[src/rtl/instr_fetch_queue.sv]
// Instruction fetch unit with a single-outstanding memory request and a prefetch queue.
// Branch redirects flush the queue and drop any response still in flight.
module instr_fetch_queue #(
  parameter int unsigned ADDR_WIDTH  = 8,
  parameter int unsigned DATA_WIDTH  = 32,
  parameter int unsigned QUEUE_DEPTH = 4,
  parameter int unsigned PC_STEP     = 1,
  parameter int unsigned RESET_PC    = 0
) (
  input  logic                           clk,
  input  logic                           reset,
  input  logic                           branch_en,
  input  logic [ADDR_WIDTH-1:0]          branch_addr,
  output logic                           mem_req,
  output logic [ADDR_WIDTH-1:0]          mem_addr,
  input  logic                           mem_ack,
  input  logic [DATA_WIDTH-1:0]          mem_rdata,
  output logic                           instr_valid,
  input  logic                           instr_ready,
  output logic [DATA_WIDTH-1:0]          instr_out,
  output logic [ADDR_WIDTH-1:0]          pc_out,
  output logic [$clog2(QUEUE_DEPTH):0]   queue_count
);

  localparam int unsigned PTR_W = $clog2(QUEUE_DEPTH);
  localparam int unsigned CNT_W = PTR_W + 1;

  typedef enum logic [1:0] {StIdle, StReq, StDrop} state_e;

  state_e                  state_q;
  logic [ADDR_WIDTH-1:0]   fetch_pc_q;
  logic [CNT_W-1:0]        count_q;
  logic [PTR_W-1:0]        rd_ptr_q, wr_ptr_q;
  logic [DATA_WIDTH-1:0]   data_q [QUEUE_DEPTH];
  logic [ADDR_WIDTH-1:0]   pc_q   [QUEUE_DEPTH];

  logic                    push, pop, stay_req;
  logic [ADDR_WIDTH-1:0]   next_addr;
  logic [CNT_W:0]          occ_next;

  always_comb begin
    instr_valid = (count_q != '0);
    instr_out   = data_q[rd_ptr_q];
    pc_out      = pc_q[rd_ptr_q];
    queue_count = count_q;
    push        = (state_q == StReq) && mem_ack && !branch_en;
    pop         = instr_valid && instr_ready && !branch_en;
    next_addr   = mem_addr + ADDR_WIDTH'(PC_STEP);
    // Occupancy after this edge if the pending response is pushed.
    occ_next    = {1'b0, count_q} + (CNT_W+1)'(1) - (CNT_W+1)'(pop);
    stay_req    = occ_next < (CNT_W+1)'(QUEUE_DEPTH);
  end

  always_ff @(posedge clk or posedge reset) begin
    if (reset) begin
      state_q    <= StIdle;
      mem_req    <= 1'b0;
      mem_addr   <= ADDR_WIDTH'(RESET_PC);
      fetch_pc_q <= ADDR_WIDTH'(RESET_PC);
    end else begin
      if (branch_en) fetch_pc_q <= branch_addr;
      case (state_q)
        StIdle: begin
          if (!branch_en && count_q < CNT_W'(QUEUE_DEPTH)) begin
            state_q  <= StReq;
            mem_req  <= 1'b1;
            mem_addr <= fetch_pc_q;
          end
        end
        StReq: begin
          if (branch_en) begin
            if (mem_ack) begin
              state_q <= StIdle;
              mem_req <= 1'b0;
            end else begin
              state_q <= StDrop;
            end
          end else if (mem_ack) begin
            fetch_pc_q <= next_addr;
            if (stay_req) begin
              mem_addr <= next_addr;
            end else begin
              state_q <= StIdle;
              mem_req <= 1'b0;
            end
          end
        end
        StDrop: begin
          if (mem_ack) begin
            state_q <= StIdle;
            mem_req <= 1'b0;
          end
        end
        default: begin
          state_q <= StIdle;
          mem_req <= 1'b0;
        end
      endcase
    end
  end

  always_ff @(posedge clk or posedge reset) begin
    if (reset) begin
      count_q  <= '0;
      rd_ptr_q <= '0;
      wr_ptr_q <= '0;
      for (int unsigned i = 0; i < QUEUE_DEPTH; i++) begin
        data_q[i] <= '0;
        pc_q[i]   <= '0;
      end
    end else if (branch_en) begin
      count_q  <= '0;
      rd_ptr_q <= '0;
      wr_ptr_q <= '0;
    end else begin
      if (push) begin
        data_q[wr_ptr_q] <= mem_rdata;
        pc_q[wr_ptr_q]   <= mem_addr;
        wr_ptr_q         <= wr_ptr_q + PTR_W'(1);
      end
      if (pop) rd_ptr_q <= rd_ptr_q + PTR_W'(1);
      case ({push, pop})
        2'b10:   count_q <= count_q + CNT_W'(1);
        2'b01:   count_q <= count_q - CNT_W'(1);
        default: count_q <= count_q;
      endcase
    end
  end

endmodule

[config.mk]
export PLATFORM = asap7
export DESIGN_NAME = instr_fetch_queue
export DESIGN_NICKNAME = d
export VERILOG_FILES = /design/src/rtl/instr_fetch_queue.sv
export SDC_FILE = /design/constraint.sdc
export NUM_CORES = 1
export LEC_CHECK = 0
export CORE_MARGIN = 2.5
export CORE_UTILIZATION = 50
export CORNER = TC
export DETAILED_ROUTE_END_ITERATION = 8
export DONT_BUFFER_PORTS = 1
export GPL_TIMING_DRIVEN = 0
export PLACE_DENSITY = 0.7
export SLEW_MARGIN = 20
export SYNTH_ARGS = -nofsm -noshare
export SYNTH_HDL_FRONTEND = slang
export SYNTH_SLANG_ARGS = --single-unit
[constraint.sdc]
# times in ps, capacitances in fF
create_clock -name clk -period 550 [get_ports clk]
set_clock_uncertainty 10 [all_clocks]
set_input_delay 27.5 -clock clk [delete_from_list [all_inputs] [get_ports clk]]
set_output_delay 27.5 -clock clk [all_outputs]
set_load 1 [all_outputs]
* After elaboration in Yosys (flattened, before gate mapping)
Index checks and enable logic that the tools add are counted.
Word-level totals: RAM bits 0, input port bits 45, ROM bits 0, memories kept 0, register bits 186, word-level logic and storage cells 98, bits in latches 0
Cells by class: divide/modulo/power cells 0, reduce and logical (&&, ||, !) cells 17, $mul 0, bitwise logic cells 3, $add $sub $neg 7, eq/ne operators 11, $lt $le $gt $ge 5, shift-type cells 0, mux-type cells 40
Operator list (count):
- bitwise mux 128 bit | 1
- two-way mux 32 bit | 3
- two-way mux 8 bit | 11
- binary-select mux 32 bit (select 2 bit) | 1
- demux 32 bit (select 2 bit) | 1
- bitwise mux 32 bit | 1
- two-way mux 2 bit | 10
- binary-select mux 8 bit (select 2 bit) | 1
- demux 8 bit (select 2 bit) | 1
- one-hot mux 8 bit (2 select lines) | 1
- inequality test 2 bit (second input constant) | 5
- adder 8 x 1 -> 8 bit (second input constant) | 1
- >= comparator 3 bit (second input constant) | 2
- logical AND 1 bit | 6
- inequality test 3 bit (second input constant) | 2
- NOT 2 -> 3 bit | 2
- one-hot mux 2 bit (3 select lines) | 1
- one-hot mux 3 bit (2 select lines) | 1
- nonzero test 2 bit | 3
- nonzero test 3 bit | 2
- two-way mux 1 bit | 5
- AND reduction 5 bit | 1
- adder 2 x 1 -> 2 bit (second input constant) | 2
- adder 3 x 1 -> 4 bit (second input constant) | 1
- 16 further kinds | 18

* Depth between registers and ports, before layout
Gate-level depths: netlist of the first run.
word-level depth 9, depth in mapped cells 9, mapped depth without buffers 5

* Worst setup path after synthesis of the first run
No wires, ideal clock.
kind flip-flop to flip-flop, start reg state_q[0], end reg data_q[0] in the netlist's numbering, data required time 521.2 ps, library setup time 18.8 ps, clock period less this slack 301.5 ps, arrival 272.7 ps, path slack 248.5 ps, buffers on the path 2, cell stages (with the launch flop) 7, path through DFFASRHQNx1 > INVx1 > AND4x1 > AND3x1 > BUFx3 > BUFx2 > OA21x2
Between the ends: word-level cells in the longest chain between the ends 4
Ends and longest elaborated chain:
- from (decl) | line 30 | state_e state_q;
- from (signal assigned) | line 56 | state_q <= StIdle;
- from (signal assigned) | line 65 | state_q <= StReq;
- from (signal assigned) | line 73 | state_q <= StIdle;
- equality test 2 x 1 -> 1 bit | line 46 | push = (state_q == StReq) && mem_ack && !branch_en;
- logical AND 1 bit (2 in a row) | line 46
- AND reduction 2 bit (no source line)
- to (signal, indexed assignment) | line 117 | data_q[wr_ptr_q] <= mem_rdata;
- to (decl) | line 34 | logic [DATA_WIDTH-1:0] data_q [QUEUE_DEPTH];
No other way between the ends. A chain may end at the register's enable or synchronous reset.

* Final worst setup path of the first run
start reg rd_ptr_q[0], end out instr_out[4]
Between the ends: word-level cells in the longest chain between the ends 4
Ends and longest elaborated chain:
- from (decl) | line 33 | logic [PTR_W-1:0] rd_ptr_q, wr_ptr_q;
- from (signal assigned) | line 121 | if (pop) rd_ptr_q <= rd_ptr_q + PTR_W'(1);
- NOT 2 -> 3 bit (not written as such) | line 43 | instr_out = data_q[rd_ptr_q];
- binary-select mux 32 bit (select 2 bit) | line 43
- two-way mux 32 bit (not written as such) (2 in a row) | line 43
- to (decl) | line 20 | output logic [DATA_WIDTH-1:0] instr_out,
No other way between the ends. The select of a mux whose other input is x is not followed.

==> tab_implementation.tex, run 1 <==
\begin{tabular}{lr}
\hline
Metric & Value \\
\hline
\multicolumn{2}{l}{\textbf{Logic synthesis}} \\
\quad Main flop type after synthesis & DFFASRHQNx1\_ASAP7\_75t\_R \\
\quad Synthesis-stage register bit count & 186 \\
\quad Warnings from Yosys & 1 \\
\quad Proportion of register bits with asynchronous set or reset after synthesis & 100.0\% \\
\quad Post-Syn Area & 142.2 um\^{}2 \\
\quad Syn Inst Count & 962 \\
\quad Post-synth top cells & DFFASRHQNx1\_ASAP7\_75t\_R, NAND2x1\_ASAP7\_75t\_R, OA21x2\_ASAP7\_75t\_R \\
\quad Area fraction of the dominant cell type after synthesis & 49.58\% \\
\quad Dominant cells by area after synthesis & DFFASRHQNx1\_ASAP7\_75t\_R, OA21x2\_ASAP7\_75t\_R, NAND2x1\_ASAP7\_75t\_R \\
\quad Dominant cell by count in the synthesized netlist & DFFASRHQNx1\_ASAP7\_75t\_R \\
\quad Sequential area share after synthesis & 49.58\% \\
\quad Library cells used by synthesis & 32 \\
\quad Mean instance size in the synthesized netlist & 0.1478 um\^{}2 \\
\quad Biggest area consumer among synthesized cells & DFFASRHQNx1\_ASAP7\_75t\_R \\
\multicolumn{2}{l}{\textbf{Worst setup path}} \\
\quad CP Launch Type & flop \\
\quad Endpoint type of the worst setup path & output port \\
\quad Required time of the critical path & 513 ps \\
\quad Maximum fanout encountered on the critical timing path & 10 \\
\quad Type of the worst setup path & reg2out \\
\quad Arrival time reported for the critical path endpoint & 341 ps \\
\multicolumn{2}{l}{\textbf{Routing}} \\
\quad Iteration count of the initial detailed-routing pass & 2 \\
\quad Routed wire length on M3 & 1.756 mm \\
\quad Residual DRC & 0 \\
\quad ANT nets after route & 0 \\
\quad Routed wirelength normalized by instance count & 2.199 um \\
\quad Sum of M4 wire segment lengths after detailed routing & 351 um \\
\quad Wire length reported by the detailed router & 3.397 mm \\
\quad DR vias & 10,477 \\
\quad Initial DRC Count & roughly 250 \\
\quad Wire length on M2 & 1.215 mm \\
\quad Vias per inst & 6.781 \\
\multicolumn{2}{l}{\textbf{Die}} \\
\quad Effective utilization at floorplan & 51.42\% \\
\quad Die area & $\sim$480 um\^{}2 \\
\quad Height of the chip & around 22 um \\
\quad Die width & 21.86 um \\
\quad Total core area & 276.6 um\^{}2 \\
\quad Num ports & 98 \\
\quad Rows & 61 \\
\multicolumn{2}{l}{\textbf{Placement}} \\
\quad Number of I/O port buffers & 0 \\
\quad HPWL after detailed placement & 2.274 mm \\
\quad Placer's final routability congestion estimate & 0.5388 \\
\quad Post-detailed-placement cell area & 155.7 um\^{}2 \\
\multicolumn{2}{l}{\textbf{STA}} \\
\quad Min Clock Period, post-route & 378.0 ps \\
\quad Slew HR & between 70\% and 80\% \\
\quad Unrepaired setup endpoints after global routing & no \\
\quad Final count of pins violating max slew & 0 \\
\quad Final period util & 68.73\% \\
\quad Endpoints failing hold & 0 \\
\quad Total setup violations reported at the end of the flow & 0 \\
\quad Pin slew with the least headroom to its limit & roughly 91 ps \\
\quad FMAX & 2.646 GHz \\
\multicolumn{2}{l}{\textbf{Clock tree}} \\
\quad Clock insertion delay at the later pin of the skew report & approximately 88 ps \\
\quad Post\_cts resized & 0 \\
\quad Root buf cell & BUFx4\_ASAP7\_75t\_R \\
\quad Num CTS Buffers & 17 \\
\quad Clk sink count & roughly 190 \\
\quad H-tree levels & 4 \\
\quad Clock tree from TritonCTS & built \\
\quad Maximum root-to-sink buffer count & 2 \\
\quad Clk pin slew, worst setup/hold paths & 19 ps \\
\multicolumn{2}{l}{\textbf{Cells and area}} \\
\quad Net count reported at finish & 1,455 \\
\quad Number of antenna cells inserted & 0 \\
\quad Multi-input gate area in the final layout & 62.33 um\^{}2 \\
\quad Fraction of layout instances using a drive strength above 1 & 45.33\% \\
\quad \# fillers & between 1,000 and 1,500 \\
\quad Register area & 70.51 um\^{}2 \\
\quad Cell area after layout & 179.7 um\^{}2 \\
\quad Growth of design area from synthesis to finish & 26.36\% \\
\multicolumn{2}{l}{\textbf{Pwr}} \\
\quad Combinational Power Share & 35.4\% \\
\quad Total net switching power & 482.2 uW \\
\quad Power per cell area & 8127 nW/um\^{}2 \\
\quad Clock share of power & a little under a quarter \\
\quad Cell Int Power & between 900 and 1000 uW \\
\quad Leakage power summed over all cells & between 0.1 and 0.15 uW \\
\quad Sequential share of power & approximately two fifths \\
\quad Switch share & between 30 and 40\% \\
\quad Design Power & 1460 uW \\
\quad Worst vdd rail ir drop & 2.458 mV \\
\multicolumn{2}{l}{\textbf{GRT}} \\
\quad All-Layer GR Usage & 8.492\% \\
\quad Wire length of the first global-routing pass & between 5 and 6 mm \\
\quad Maximum number of pins on one net before global-route repair & 49 \\
\quad Total grt overflow & 0 \\
\quad Number of global-route vias before repair & 9,663 \\
\multicolumn{2}{l}{\textbf{Hold path}} \\
\quad Worst hold path type & in2reg \\
\multicolumn{2}{l}{\textbf{Outcome}} \\
\quad Run status & complete, no violations \\
\multicolumn{2}{l}{\textbf{Flow run}} \\
\quad Max Cap Violations & 0 \\
\hline
\end{tabular}
-- timing repair --
action	in CTS	in global routing
setup buffers	0	0
hold endpoints to repair	339	1
hold buffers	239	1
-- worst paths after layout --
| kind | from | endpoint | slack (ps) | cells after the start |
|---|---|---|---|---|
| worst max-delay path | rd_ptr_q[0] | instr_out[4] | 172 | 5 |
| worst min-delay path | branch_en | mem_req | 4 | 5 |
| worst max register to register | state_q[0] | data_q[8] | 193 | 6 |
| worst min register to register | pc_q[21] | pc_q[21] | 59 | 2 |
| max in group asynchronous | reset | pc_q[19] | 382 | 8 |
| min in group asynchronous | reset | data_q[114] | 10 | 6 |
-- power groups by stage --
stage	clock, uW	combinational, uW	sequential [uW]
global placement	0	426	624
detailed placement	0	434	620
finish	333	517	611
CTS	336	519	611
floorplan	0	382	614
global route	346	547	618
-- cells in the final DEF (no fill, tap or decap), types with 6 or more instances in the layout --
| cell type | n |
|---|---|
| BUFx2_ASAP7_75t_R | 291 |
| DFFASRHQNx1_ASAP7_75t_R | 186 |
| TIEHIx1_ASAP7_75t_R | 186 |
| NAND2x1_ASAP7_75t_R | 176 |
| OA21x2_ASAP7_75t_R | 165 |
| OR2x2_ASAP7_75t_R | 75 |
| INVx1_ASAP7_75t_R | 64 |
| AO21x1_ASAP7_75t_R | 60 |
| OAI21x1_ASAP7_75t_R | 47 |
| OA211x2_ASAP7_75t_R | 40 |
| BUFx10_ASAP7_75t_R | 18 |
| OR3x1_ASAP7_75t_R | 14 |
| BUFx3_ASAP7_75t_R | 14 |
| AND2x2_ASAP7_75t_R | 10 |
| AND3x1_ASAP7_75t_R | 10 |
| AO22x1_ASAP7_75t_R | 6 |
| NOR2x1_ASAP7_75t_R | 6 |
| AO221x1_ASAP7_75t_R | 6 |
-- through the flow --
stage	hold WS, ps	cells	setup TNS, ps	setup slack [ps]	utilization, %
2_1_floorplan	28.17	1147	0	3.998	-
3_3_place_gp	28.58	1269	-23426	-136.1	55.63
3_5_place_dp	7.120	1273	0	204.8	56.28
4_1_cts	0.6075	1544	0	171.1	64.94
5_1_grt	0.4058	1545	0	156.5	64.97
6_report	3.753	1545	0	172.0	64.97
-- metal layers --
| layer | GRT usage [%] | share of wire [%] | up-vias |
|---|---|---|---|
| M1 | - | - | 3907 |
| M2 | 18.67 | 36 | 5849 |
| M3 | 18.31 | 52 | 643 |
| M4 | 2.680 | 10 | 78 |
| M5 | 1.535 | 2.1 | 0 |
| M6 | 0 | 0 | 0 |
| M7 | 0 | 0 | - |
-- cells by family (layout without fill, tap and decap cells) --
| family | count (synthesis) | count (layout) | synth area share, % |
|---|---|---|---|
| compound gates | 334 | 334 | 24.85 |
| simple gates | 299 | 299 | 18.52 |
| flops | 186 | 186 | 49.58 |
| buf+inv | 138 | 414 | 6.561 |
| xor+xnor | 4 | 4 | 0.4613 |
| other cells | 1 | 186 | 0.03076 |
-- worst max-delay path, cell delays in order, from the launching register on --
cell	delay, ps
DFFASRHQNx1_ASAP7_75t_R	72
BUFx2_ASAP7_75t_R	42
INVx1_ASAP7_75t_R	37
BUFx2_ASAP7_75t_R	51
OAI21x1_ASAP7_75t_R	17
AO21x1_ASAP7_75t_R	26
-- cell type report --
cell class	count	share of cell area [%]
sequential	186	39.24
multi-input combinational	637	34.69
timing repair buffer	244	10.71
tie	186	4.527
buffer	72	3.578
clock buffer	20	2.199
tap	122	1.980
inverter	66	1.639
clock inverter	12	1.444
-- registers in the layout, summed over array words and instances (netlist names) --
name         count
fetch_pc_q       8
pc_q            32
rd_ptr_q         2
data_q         128
mem_addr         8
wr_ptr_q         2
state_q          2
queue_count      3
mem_req          1
Power figures use the tool's default switching activity.
==> run 2, diff against run 1 <==
--- a/config.mk
+++ b/config.mk
@@ -11,7 +11,7 @@
 export DETAILED_ROUTE_END_ITERATION = 8
 export DONT_BUFFER_PORTS = 1
 export GPL_TIMING_DRIVEN = 0
-export PLACE_DENSITY = 0.7
+export PLACE_DENSITY = 0.68
 export SLEW_MARGIN = 20
 export SYNTH_ARGS = -nofsm -noshare
 export SYNTH_HDL_FRONTEND = slang
==> constraint.sdc (replaced) <==
# times in ps, capacitances in fF
create_clock -name clk -period 350 [get_ports clk]
set_clock_uncertainty 10 [all_clocks]
set_input_delay 17.5 -clock clk [delete_from_list [all_inputs] [get_ports clk]]
set_output_delay 17.5 -clock clk [all_outputs]
set_load 1 [all_outputs]
==> run 2 against run 1 <==
  * Core utilization shrank 0.10 points
  * Combinational power grew 50%
  * Flip-flop and latch count is the same
  * Routed wire length grew 1.6%
  * Count of clock-buffer cells in the layout is the same
  * Register-to-register slack lost 180 ps
  * Critical path depth grew 4
  * Sequential share of layout area grew 0.061 points
==> tab_implementation.tex, run 2 (synthesis results as in run 1) <==
\begin{tabular}{lr}
\hline
Metric & Value \\
\hline
\multicolumn{2}{l}{\textbf{Outcome}} \\
\quad Run status & complete, no violations \\
\multicolumn{2}{l}{\textbf{Clock tree}} \\
\quad Maximum root-to-sink buffer count & 2 \\
\quad H-tree levels & 4 \\
\quad Clock insertion delay at the later pin of the skew report & 89 ps \\
\quad Clk pin slew, worst setup/hold paths & 20 ps \\
\quad Clk sink count & 186 \\
\quad Clock tree from TritonCTS & built \\
\quad Num CTS Buffers & 17 \\
\quad Root buf cell & BUFx4\_ASAP7\_75t\_R \\
\multicolumn{2}{l}{\textbf{Routing}} \\
\quad Wire length on M2 & 1.270 mm \\
\quad Routed wirelength normalized by instance count & 2.222 um \\
\quad ANT nets after route & 0 \\
\quad Vias per inst & 6.885 \\
\quad DR vias & approximately 11,000 \\
\quad Residual DRC & 0 \\
\quad Routed wire length on M3 & 1.741 mm \\
\quad Wire length reported by the detailed router & 3.451 mm \\
\quad Initial DRC Count & around 350 \\
\quad Sum of M4 wire segment lengths after detailed routing & 369 um \\
\quad Iteration count of the initial detailed-routing pass & 4 \\
\multicolumn{2}{l}{\textbf{Pwr}} \\
\quad Worst vdd rail ir drop & slightly above 4 mV \\
\quad Leakage power summed over all cells & approximately 0.15 uW \\
\quad Design Power & between 2000 and 2500 uW \\
\quad Total net switching power & between 700 and 800 uW \\
\quad Clock share of power & $\sim$23\% \\
\quad Cell Int Power & around 1500 uW \\
\quad Sequential share of power & 42.7\% \\
\quad Switch share & between 30\% and 40\% \\
\quad Power per cell area & around 13,000 nW/um\^{}2 \\
\quad Combinational Power Share & 34.3\% \\
\multicolumn{2}{l}{\textbf{Cells and area}} \\
\quad Largest Register & data\_q \\
\quad Fraction of layout instances using a drive strength above 1 & between 40\% and 50\% \\
\quad Most used cells in the layout excluding fill and tap cells & BUFx2\_ASAP7\_75t\_R, DFFASRHQNx1\_ASAP7\_75t\_R, TIEHIx1\_ASAP7\_75t\_R \\
\quad Most frequent standard cell in the layout excluding fill and tap cells & BUFx2\_ASAP7\_75t\_R \\
\quad Number of antenna cells inserted & 0 \\
\quad Largest register FFs & 128 \\
\quad Count of placed standard cells in the final layout, fillers left out & 1,553 \\
\quad Growth of design area from synthesis to finish & 26.16\% \\
\quad Registers with the most flip-flops & data\_q x128, pc\_q x32 \\
\quad Net count reported at finish & 1,463 \\
\multicolumn{2}{l}{\textbf{STA}} \\
\quad Pin slew with the least headroom to its limit & $\sim$130 ps \\
\quad Worst Hold Slack & between 3 and 4 ps \\
\quad Fin Setup TNS & 0 ps \\
\quad Final count of pins violating max slew & 0 \\
\quad Slew HR & 58.61\% \\
\quad Endpoints failing hold & 0 \\
\quad Final period util & a little over nine tenths \\
\quad Unrepaired setup endpoints after global routing & no \\
\quad Total setup violations reported at the end of the flow & 0 \\
\quad FMAX & 2.956 GHz \\
\quad Min Clock Period, post-route & 338.2 ps \\
\quad Least setup slack across all paths after layout & 11.75 ps \\
\multicolumn{2}{l}{\textbf{GRT}} \\
\quad Number of global-route vias before repair & 9,679 \\
\quad Maximum number of pins on one net before global-route repair & 76 \\
\quad All-Layer GR Usage & 8.618\% \\
\quad Wire length of the first global-routing pass & 5.295 mm \\
\quad Total grt overflow & 0 \\
\multicolumn{2}{l}{\textbf{Flow run}} \\
\quad Max Cap Violations & 0 \\
\multicolumn{2}{l}{\textbf{Placement}} \\
\quad Number of I/O port buffers & 0 \\
\quad Pre-CTS setup slack & 5.442 ps \\
\quad HPWL after detailed placement & 2.279 mm \\
\quad Placed Cells & roughly 1,300 \\
\quad Placer's final routability congestion estimate & between 0.5 and 0.6 \\
\multicolumn{2}{l}{\textbf{Die}} \\
\quad Rows & 61 \\
\quad Effective utilization at floorplan & 51.42\% \\
\quad Total core area & roughly 280 um\^{}2 \\
\quad Die area & 478.0 um\^{}2 \\
\quad Num ports & just under 100 \\
\quad Die width & around 22 um \\
\quad Height of the chip & 21.86 um \\
\multicolumn{2}{l}{\textbf{Worst setup path}} \\
\quad Required time of the critical path & $\sim$410 ps \\
\quad CP Launch Type & flop \\
\quad Maximum fanout encountered on the critical timing path & 10 \\
\quad Endpoint type of the worst setup path & flop \\
\quad Type of the worst setup path & reg2reg \\
\quad Arrival time reported for the critical path endpoint & 396 ps \\
\quad FF-to-FF setup slack & around 12 ps \\
\multicolumn{2}{l}{\textbf{Hold path}} \\
\quad Worst hold path type & in2reg \\
\hline
\end{tabular}
==> run 2: per-layer routing <==
metal  track usage [%]  vias to the layer above  part of all wire, %
M4               2.865                       65                   11
M6                   0                        0                    0
M2               19.54                     6083                   37
M3               17.95                      620                   50
M5               1.576                        0                  2.0
M1                   -                     3924                    -
M7                   0                        -                    0
==> run 2: path summary, 6_finish.rpt <==
check | startpoint | end | cells past startpoint
max in group asynchronous | reset | data_q[7] | 8
min in group asynchronous | reset | data_q[123] | 6
worst max-delay path | state_q[1] | data_q[84] | 9
worst min register to register | pc_q[20] | pc_q[20] | 2
worst max register to register | state_q[1] | data_q[84] | 9
worst min-delay path | mem_ack | state_q[0] | 6
==> run 2: per-stage QoR <==
step                      utilization [%]  cell area [um^2]
after global placement              55.63             153.9
final                               64.87             179.4
after detailed placement            55.98             154.8
after global routing                64.87             179.4
after floorplan                         -             150.3
after CTS                           64.73             179.0
==> run 2: area by class of cell <==
cell class	instances	area, um^2
well taps	122	3.558
flip-flops and latches	186	70.51
tie cells	186	8.136
inverters	66	3.018
multi-input cells	637	62.34
fillers	1513	97.18
clock inverters	12	2.274
repair buffers	252	19.23
plain buffers	72	6.532
clock buffers	20	3.820
==> run 2: worst max-delay path: stages (launching register included) <==
cell and delay [ps]:
DFFASRHQNx1_ASAP7_75t_R 60, BUFx6f_ASAP7_75t_R 24, INVx2_ASAP7_75t_R 10, OR4x1_ASAP7_75t_R 46, OR3x1_ASAP7_75t_R 34, BUFx2_ASAP7_75t_R 30, BUFx3_ASAP7_75t_R 36, NAND2x1_ASAP7_75t_R 17
OA21x2_ASAP7_75t_R 23, BUFx2_ASAP7_75t_R 18
==> run 2: power by group through the flow <==
stage / clock (uW) / sequential (uW) / combinational (uW)
after floorplan: 0 / 961 / 601
after global placement: 0 / 977 / 672
after detailed placement: 0 / 975 / 681
after CTS: 524 / 960 / 778
after global routing: 541 / 971 / 820
final: 519 / 961 / 773
==> run 2: what timing repair did <==
| action | CTS | global route |
|---|---|---|
| hold buffers | 245 | 3 |
| endpoints found under the setup margin | 53 | 24 |
| endpoints found under the hold margin | 280 | 4 |
| setup buffers | 0 | 2 |
==> run 3, diff against run 2 <==
==> constraint.sdc (replaced) <==
# times in ps, capacitances in fF
create_clock -name clk -period 320 [get_ports clk]
set_clock_uncertainty 10 [all_clocks]
set_input_delay 16 -clock clk [delete_from_list [all_inputs] [get_ports clk]]
set_output_delay 16 -clock clk [all_outputs]
set_load 1 [all_outputs]
==> run 3 against run 2 <==
  * Non-clock buffer count down 28
  * Power up 7.6%
  * Combinational power up 4.4%
  * Die area unchanged
  * Hold slack worse by 1.4 ps
  * Critical path depth down 2
  * Sequential share of layout area up 0.20 points
  * Worst setup slack worse by 6.3 ps
  * Clock power up 9.4%
  * Flip-flop and latch count unchanged
  * Final area down 0.50%
  * Register-to-register slack worse by 6 ps
==> tab_implementation.tex, run 3 (synthesis results as in run 1) <==
\begin{tabular}{lr}
\hline
Metric & Value \\
\hline
\multicolumn{2}{l}{\textbf{Outcome}} \\
\quad Run status & complete, no violations \\
\multicolumn{2}{l}{\textbf{Routing}} \\
\quad Wire length reported by the detailed router & around 3.4 mm \\
\quad DR vias & 10,600 \\
\quad Iteration count of the initial detailed-routing pass & 4 \\
\quad Initial DRC Count & 354 \\
\quad Residual DRC & 0 \\
\quad Wire length on M2 & 1.271 mm \\
\quad ANT nets after route & 0 \\
\quad Routed wirelength normalized by instance count & between 2 and 2.5 um \\
\quad Sum of M4 wire segment lengths after detailed routing & 363 um \\
\quad Vias per inst & between 6 and 7 \\
\quad Routed wire length on M3 & 1.731 mm \\
\multicolumn{2}{l}{\textbf{Die}} \\
\quad Height of the chip & about 22 um \\
\quad Effective utilization at floorplan & $\sim$51\% \\
\quad Rows & 61 \\
\quad Die area & between 400 and 500 um\^{}2 \\
\quad Num ports & slightly below 100 \\
\quad Die width & 21.86 um \\
\quad Total core area & 276.6 um\^{}2 \\
\multicolumn{2}{l}{\textbf{Worst setup path}} \\
\quad Type of the worst setup path & reg2reg \\
\quad FF-to-FF setup slack & 5 ps \\
\quad Beginning of the critical path & mem\_addr[0] \\
\quad Worst-case reg-to-reg path depth & 7 \\
\quad Arrival time reported for the critical path endpoint & 389 ps \\
\quad Termination of the worst setup path & fetch\_pc\_q[6] \\
\quad Crit-path cells & BUFx3 -> OR4x1 -> OR3x1 -> OR2x2 -> AND3x1 -> AO221x1 -> BUFx2 \\
\quad Crit-path max cell delay & around 57 ps \\
\quad Endpoint type of the worst setup path & flop \\
\quad Maximum fanout encountered on the critical timing path & 9 \\
\quad Slowest cell on the critical path & DFFASRHQNx1\_ASAP7\_75t\_R \\
\quad CP Launch Type & flop \\
\quad Capturing point of the worst reg2reg path & fetch\_pc\_q[6] \\
\quad Required time of the critical path & roughly 390 ps \\
\quad Startpoint of the worst register-to-register path & mem\_addr[0] \\
\multicolumn{2}{l}{\textbf{Cells and area}} \\
\quad Registers with the most flip-flops & data\_q x128, pc\_q x32 \\
\quad Most frequent standard cell in the layout excluding fill and tap cells & BUFx2\_ASAP7\_75t\_R \\
\quad Number of antenna cells inserted & 0 \\
\quad Largest register FFs & 128 \\
\quad Growth of design area from synthesis to finish & 25.53\% \\
\quad Most used cells in the layout excluding fill and tap cells & BUFx2\_ASAP7\_75t\_R, DFFASRHQNx1\_ASAP7\_75t\_R, TIEHIx1\_ASAP7\_75t\_R \\
\quad Fraction of layout instances using a drive strength above 1 & 44.83\% \\
\quad Cell area after layout & 178.5 um\^{}2 \\
\quad Net count reported at finish & 1,435 \\
\quad Largest Register & data\_q \\
\quad Count of placed standard cells in the final layout, fillers left out & between 1,500 and 2,000 \\
\multicolumn{2}{l}{\textbf{Clock tree}} \\
\quad Num CTS Buffers & 17 \\
\quad Clock insertion delay at the later pin of the skew report & between 90 and 100 ps \\
\quad Clock tree from TritonCTS & built \\
\quad Maximum root-to-sink buffer count & 2 \\
\quad Clk sink count & 186 \\
\quad H-tree levels & 4 \\
\quad Root buf cell & BUFx4\_ASAP7\_75t\_R \\
\quad Clk pin slew, worst setup/hold paths & 24 ps \\
\multicolumn{2}{l}{\textbf{Pwr}} \\
\quad Leakage power summed over all cells & 0.1470 uW \\
\quad Worst vdd rail ir drop & $\sim$4.4 mV \\
\quad Power per cell area & 13,580 nW/um\^{}2 \\
\multicolumn{2}{l}{\textbf{STA}} \\
\quad Unrepaired setup endpoints after global routing & yes \\
\quad Final count of pins violating max slew & 0 \\
\quad Final period util & between 90\% and 100\% \\
\quad Slew HR & 57.20\% \\
\quad Pin slew with the least headroom to its limit & 137.0 ps \\
\quad Total setup violations reported at the end of the flow & 0 \\
\quad FMAX & between 3 and 4 GHz \\
\quad Endpoints failing hold & 0 \\
\quad Min Clock Period, post-route & 314.5 ps \\
\multicolumn{2}{l}{\textbf{GRT}} \\
\quad Wire length of the first global-routing pass & 5.238 mm \\
\quad Number of global-route vias before repair & 9,503 \\
\quad All-Layer GR Usage & 8.547\% \\
\quad Maximum number of pins on one net before global-route repair & 76 \\
\quad Total grt overflow & 0 \\
\multicolumn{2}{l}{\textbf{Placement}} \\
\quad Number of I/O port buffers & 0 \\
\quad HPWL after detailed placement & 2.279 mm \\
\quad Placer's final routability congestion estimate & 0.5352 \\
\quad Placed Cells & 1,271 \\
\quad Post-detailed-placement cell area & 154.8 um\^{}2 \\
\multicolumn{2}{l}{\textbf{Hold path}} \\
\quad Worst hold path type & in2reg \\
\quad Hold Path Origin & branch\_addr[3] \\
\quad Cell depth of the worst hold path & 6 \\
\multicolumn{2}{l}{\textbf{Flow run}} \\
\quad Max Cap Violations & 0 \\
\hline
\end{tabular}
-- run 3: changes by cell type in the layout (fill, tap and decap cells not counted) --
cell and change:
BUFx2_ASAP7_75t_R -49, BUFx3_ASAP7_75t_R +3, BUFx4f_ASAP7_75t_R +9, BUFx6f_ASAP7_75t_R +9, INVx1_ASAP7_75t_R -2, INVx2_ASAP7_75t_R +1
INVx3_ASAP7_75t_R +1
-- run 3: worst min-delay path by stage --
stage	endpoint	slack [ps]
after global routing	fetch_pc_q[3]	0.9
after detailed placement	data_q[123]	7
after floorplan	data_q[100]	17
after CTS	data_q[127]	0.1
after global placement	data_q[117]	17
final	fetch_pc_q[3]	2
-- run 3: routing by layer --
layer	track usage, %	up-vias	share of wire (%)
M6	0	0	0
M3	17.73	643	50
M1	-	3868	-
M7	0	-	0
M4	2.768	69	11
M2	19.61	6020	37
M5	1.485	0	1.9
-- run 3: repair_timing --
action / 4_1_cts / 5_1_grt
pin swaps: 1 / 2
setup buffers: 5 / 1
endpoints found under the hold margin: 280 / 4
endpoints found under the setup margin: 97 / 157
hold buffers: 214 / 2
-- run 3: metrics by stage --
stage | util, % | setup WS [ps] | power (uW) | hold slack [ps] | TNS (ps)
after global routing | 64.54 | -1.842 | 2510 | 0.8656 | -5.236
after global placement | 55.63 | -42.51 | 1804 | 17.09 | -5970
after detailed placement | 55.98 | -24.56 | 1811 | 6.586 | -460.8
after floorplan | - | 18.50 | 1708 | 16.67 | 0
after CTS | 64.20 | -7.340 | 2433 | 0.1396 | -101.2
final | 64.54 | 5.465 | 2424 | 1.667 | 0
-- run 3: power breakdown --
group          switching [uW]  internal, uW
sequential                163           887
clock                     294           274
combinational             357           450
-- run 3: critical path: cells and delay by family, from the launching register on --
| family | cells | cell delay [ps] |
|---|---|---|
| buffers and inverters | 2 | 49 |
| flip-flops | 1 | 57 |
| AND/OR/NAND/NOR | 4 | 162 |
| AO/OA/AOI/OAI | 1 | 30 |
-- run 3: cell type report --
class | instances | area (um^2)
fillers | 1496 | 98.08
flip-flops and latches | 186 | 70.51
multi-input cells | 637 | 62.34
repair buffers | 224 | 17.25
tie cells | 186 | 8.136
plain buffers | 72 | 7.567
clock buffers | 20 | 3.820
well taps | 122 | 3.558
inverters | 66 | 3.062
clock inverters | 12 | 2.274
